File: src/rtl/serial_addsub.sv
// Bit-serial adder/subtractor: one result bit per clock, LSB first.
// Results (sum, cout, ovf) are loaded together on entry to DONE and held until the next one.
module serial_addsub #(
  parameter int unsigned WIDTH = 8
) (
  input  logic             clk,
  input  logic             rst,
  input  logic             start,
  input  logic [WIDTH-1:0] a,
  input  logic [WIDTH-1:0] b,
  input  logic             mode,
  output logic             busy,
  output logic             done,
  output logic [WIDTH-1:0] sum,
  output logic             cout,
  output logic             ovf
);

  localparam int unsigned CntW = $clog2(WIDTH);
  localparam logic [CntW-1:0] LastBit = CntW'(WIDTH - 1);

  typedef enum logic [1:0] {StIdle, StRun, StDone} state_e;

  state_e           state_q, state_d;
  logic [WIDTH-1:0] a_q, a_d, b_q, b_d, shift_q, shift_d, sum_q, sum_d;
  logic [CntW-1:0]  cnt_q, cnt_d;
  logic             mode_q, mode_d, carry_q, carry_d;
  logic             busy_q, busy_d, done_q, done_d, cout_q, cout_d, ovf_q, ovf_d;
  logic             a_bit, b_eff, res_bit, carry_nx;

  always_comb begin
    a_bit    = a_q[cnt_q];
    b_eff    = b_q[cnt_q] ^ mode_q;
    res_bit  = a_bit ^ b_eff ^ carry_q;
    carry_nx = (a_bit & b_eff) | (a_bit & carry_q) | (b_eff & carry_q);

    state_d = state_q;
    a_d     = a_q;
    b_d     = b_q;
    mode_d  = mode_q;
    carry_d = carry_q;
    cnt_d   = cnt_q;
    shift_d = shift_q;
    sum_d   = sum_q;
    cout_d  = cout_q;
    ovf_d   = ovf_q;
    busy_d  = busy_q;
    done_d  = 1'b0;

    case (state_q)
      StIdle: begin
        if (start) begin
          a_d     = a;
          b_d     = b;
          mode_d  = mode;
          carry_d = mode;  // carry-in of 1 completes the two's complement of b
          cnt_d   = '0;
          busy_d  = 1'b1;
          state_d = StRun;
        end
      end
      StRun: begin
        shift_d = {res_bit, shift_q[WIDTH-1:1]};
        carry_d = carry_nx;
        if (cnt_q == LastBit) begin
          cnt_d   = '0;
          sum_d   = {res_bit, shift_q[WIDTH-1:1]};
          cout_d  = carry_nx;
          ovf_d   = carry_q ^ carry_nx;  // carry into MSB xor carry out of MSB
          busy_d  = 1'b0;
          done_d  = 1'b1;
          state_d = StDone;
        end else begin
          cnt_d = cnt_q + CntW'(1);
        end
      end
      StDone: begin
        state_d = StIdle;
      end
      default: begin
        state_d = StIdle;
        busy_d  = 1'b0;
      end
    endcase
  end

  always_ff @(posedge clk) begin
    if (rst) begin
      state_q <= StIdle;
      a_q     <= '0;
      b_q     <= '0;
      mode_q  <= 1'b0;
      carry_q <= 1'b0;
      cnt_q   <= '0;
      shift_q <= '0;
      sum_q   <= '0;
      cout_q  <= 1'b0;
      ovf_q   <= 1'b0;
      busy_q  <= 1'b0;
      done_q  <= 1'b0;
    end else begin
      state_q <= state_d;
      a_q     <= a_d;
      b_q     <= b_d;
      mode_q  <= mode_d;
      carry_q <= carry_d;
      cnt_q   <= cnt_d;
      shift_q <= shift_d;
      sum_q   <= sum_d;
      cout_q  <= cout_d;
      ovf_q   <= ovf_d;
      busy_q  <= busy_d;
      done_q  <= done_d;
    end
  end

  assign busy = busy_q;
  assign done = done_q;
  assign sum  = sum_q;
  assign cout = cout_q;
  assign ovf  = ovf_q;

endmodule

File: config.mk
export PLATFORM = asap7
export DESIGN_NAME = serial_addsub
export DESIGN_NICKNAME = d
export VERILOG_FILES = /design/src/rtl/serial_addsub.sv
export SDC_FILE = /design/constraint.sdc
export NUM_CORES = 1
export LEC_CHECK = 0
export ABC_AREA = 1
export BUFFER_PORTS_ARGS = -buffer_cell BUFx2_ASAP7_75t_R
export CAP_MARGIN = 5
export CORE_MARGIN = 0.75
export CORE_UTILIZATION = 50
export CORNER = TC
export DETAILED_ROUTE_END_ITERATION = 8
export GPL_ROUTABILITY_DRIVEN = 0
export PLACE_DENSITY = 0.73
export SKIP_LAST_GASP = 1
export SYNTH_ARGS = -nofsm -noshare
export SYNTH_HDL_FRONTEND = slang
export SYNTH_SLANG_ARGS = --single-unit
File: constraint.sdc
# times in ps, capacitances in fF
create_clock -name clk -period 360 [get_ports clk]
set_clock_uncertainty 10 [all_clocks]
set_input_delay 54 -clock clk [delete_from_list [all_inputs] [get_ports clk]]
set_output_delay 54 -clock clk [all_outputs]
set_load 1 [all_outputs]
==> impl_results.md <==
* Syn_area_per_cell at approximately 0.13 sq um
* Outcome: completed
* Die area at 82.6 sq um
* Slew @ Worst Pin at 108 ps
* N_diodes at 0
* Setup CP Type: reg -> reg
* Cts repair resizes at 0
* Drt total wl at roughly 440 microns
* Routed WL per cell at approximately 1.4 microns
* Max-slew violation count at 0
* ANT nets after route at 0
* Detailed placer's ending HPWL at roughly 330 microns
* Tot GR Track Use at about 7.4%
* Critical Path Max Stage Delay at 67 ps
* Worst setup margin at between 30 and 40 ps
* Yosys top cell area share at 42.6%
* P&R area growth vs syn at 14.7%
* Initial Util at 52.2%
* Pin count of the biggest net entering global routing at 27
* Max-cap violations at 0
* TNS Setup at 0 ps
* Drt pass-1 iters at 2
* CTS tree: built
* Most frequent cell after synthesis: DFFHQNx1
* Critical path required time at approximately 390 ps
* Crit-path cells: INVx2 > NOR2x1 > NAND2x1 > NAND2x1 > NOR2x1 > OAI21x1 > NAND2x1 > FAx1 > OA21x2 > OA21x2
* CP max stage cell: DFFHQNx1
* Most frequent cell on the critical path: NAND2x1
* Overflow after GRT at 0
* IO Pins at 32
* Setup-failing EPs final at 0
* Main flop type after synthesis: DFFHQNx1
* Place WS at 34.6 ps
* Nets at 280
* Clock buffers created by TritonCTS at 5
* Relative slew slack at roughly 66%
* Largest cells by area after synthesis: DFFHQNx1 43%, OA21x2 13%, AOI21x1 11%
* Max VDD drop at approximately 2.0 mV
* Die width at 9.09 microns
* Worst Path Arrival at 361 ps
* Vias per inst at just under 6
* Vias in the first global route at 1,784
* Via count at about 1,900
* Clock Latency Late Sink at 54 ps
* Final Critical Period at about 330 ps
* Hold Buf Count CTS at 0
* Pwr dens at 8940 nW/um^2
* Placed cells at 306
* Worst min path class: in -> reg
* Number of DRC markers in iteration 0 at 23
* Num rows at 27
* Port Buffers at 31
* DIE HEIGHT at between 9 and 10 microns
* Yosys top cell by area: DFFHQNx1
* Fillcell total at 318
* Post-CTS Setup Repair Bufs at 0
* Non-filler cells, final at 313
* Sink Count at between 40 and 50
* Worst-path fanout max at 9
* Critical path capture point type: flip-flop
* Worst setup SP type: flip-flop
* Fraction of layout cells with a size suffix above 1 at 35.5%
* Clock root buffer: BUFx2
* Final Hold Viols at 0
* Synth Cell Area at 28.8 sq um
* Synth warn at 1
* Buf/Inv on CP at 1
* DR DRC count at 0
* Synth unique cells at 23
* FFs w/ async S/R, synth at 0%
* Final worst-path cycle share at between 90% and 100%
* Worst-case clock buffer depth at 2
* Delay-heaviest family, CP: simple AND/OR/NAND/NOR gates
* Synthesized flop and latch total at 42
* Fmax at about 3.1 GHz
* Synth Instances at between 200 and 250
* Post-Syn Nets at roughly 250
* Clock Pin Slew Worst Setup and Hold Paths at between 30 and 40 ps
* RSZ-0062 raised after global routing: false
* CORE AREA at around 55 sq um
* Register area share after synthesis at 42.6%
* Commonest cells in the netlist: 42 x DFFHQNx1, 36 x INVx1, 36 x OA21x2
* P_leak at ~28 nW
* First-pass GRT wire length at roughly 750 microns
* CTS H-tree depth at 2
per-layer routing:
| layer | vias to the layer above | GRT usage (%) | wire length [microns] |
|---|---|---|---|
| M1 | 790 | - | - |
| M2 | 972 | 17.5 | 191 |
| M3 | 71 | 13.6 | 193 |
| M4 | 20 | 2.64 | 32 |
| M5 | 0 | 2.44 | 17 |
| M6 | 0 | 0 | 0 |
| M7 | - | 0 | 0 |
layout by cell type (no fill, tap or decap), types with 2 or more instances in the layout:
cell type  netlist  layout
OAI21x1          9       9
OA21x2          36      36
AOI21x1         26      26
AND3x1           2       2
NOR2x2           2       2
AO21x1          20      20
NAND2x1         14      14
DFFHQNx1        42      42
INVx1           36      36
BUFx2            6      37
OA211x2          2       2
BUFx3            3       6
NOR2x1          14      14
INVx2            4       4
worst reg2reg max path, delay by kind of cell (launching register included):
| kind | cells | stage delay, ps |
|---|---|---|
| buffers and inverters | 1 | 32 |
| adder cells (fa/ha/maj) | 1 | 60 |
| AND/OR/NAND/NOR | 5 | 83 |
| AO/OA/AOI/OAI | 3 | 65 |
| flip-flops | 1 | 67 |
logic make-up (layout without fill, tap and decap cells):
kind of cell               after synthesis  in the layout  share of synthesized area [%]
DFF                                     42             42                           42.6
buffers and inverters                   52             85                           9.98
xor gates and xnor gates                 1              1                          0.557
adders and majority gates                1              1                          0.709
and+or+nand+nor                         35             35                           11.2
AOI/OAI and AO/OA                       95             95                           35.0
layout make-up:
cell class	count	area (sq um)	share of cell area (%)
Multi-Input combinational cell	132	13.7	41.4
Sequential cell	42	12.2	37.1
Timing Repair Buffer	37	2.78	8.43
Inverter	41	1.88	5.70
Tap cell	54	1.57	4.77
Clock buffer	7	0.875	2.65
through the flow:
step / instance area, sq um / power (W) / hold slack [ps] / utilization, %
finish: 33.0 / 0.000295 / 5.24 / 59.9
global route: 33.0 / 0.000303 / 0.737 / 59.9
CTS: 33.0 / 0.000296 / 3.76 / 59.9
detailed placement: 32.1 / 0.000213 / 42.9 / 58.3
global placement: 32.1 / 0.000212 / 42.6 / 58.3
floorplan: 28.8 / 0.000205 / 41.4 / -
power breakdown:
part | leakage [nW] | internal, W | switching [W]
clock network | 1.13 | 0.0000444 | 0.0000445
logic | 17.4 | 0.0000258 | 0.0000277
registers | 9.40 | 0.000147 | 0.00000567
sequential cells by signal (all words and copies together), names as in the netlist, 2 cells and up:
| name | flops |
|---|---|
| cnt_q | 3 |
| shift_q | 7 |
| b_q | 8 |
| sum | 8 |
| a_q | 8 |
| state_q | 2 |
path summary, 6_finish.rpt:
check	start	end	slack, ps	depth (start not counted)
setup / recovery	cnt_q[0]	shift_q[7]	33	10
hold / removal	b[4]	b_q[4]	5	2
setup reg to reg	cnt_q[0]	shift_q[7]	33	10
hold reg to reg	sum[1]	sum[1]	40	1
Note: power is estimated with default switching activity, not from simulation.
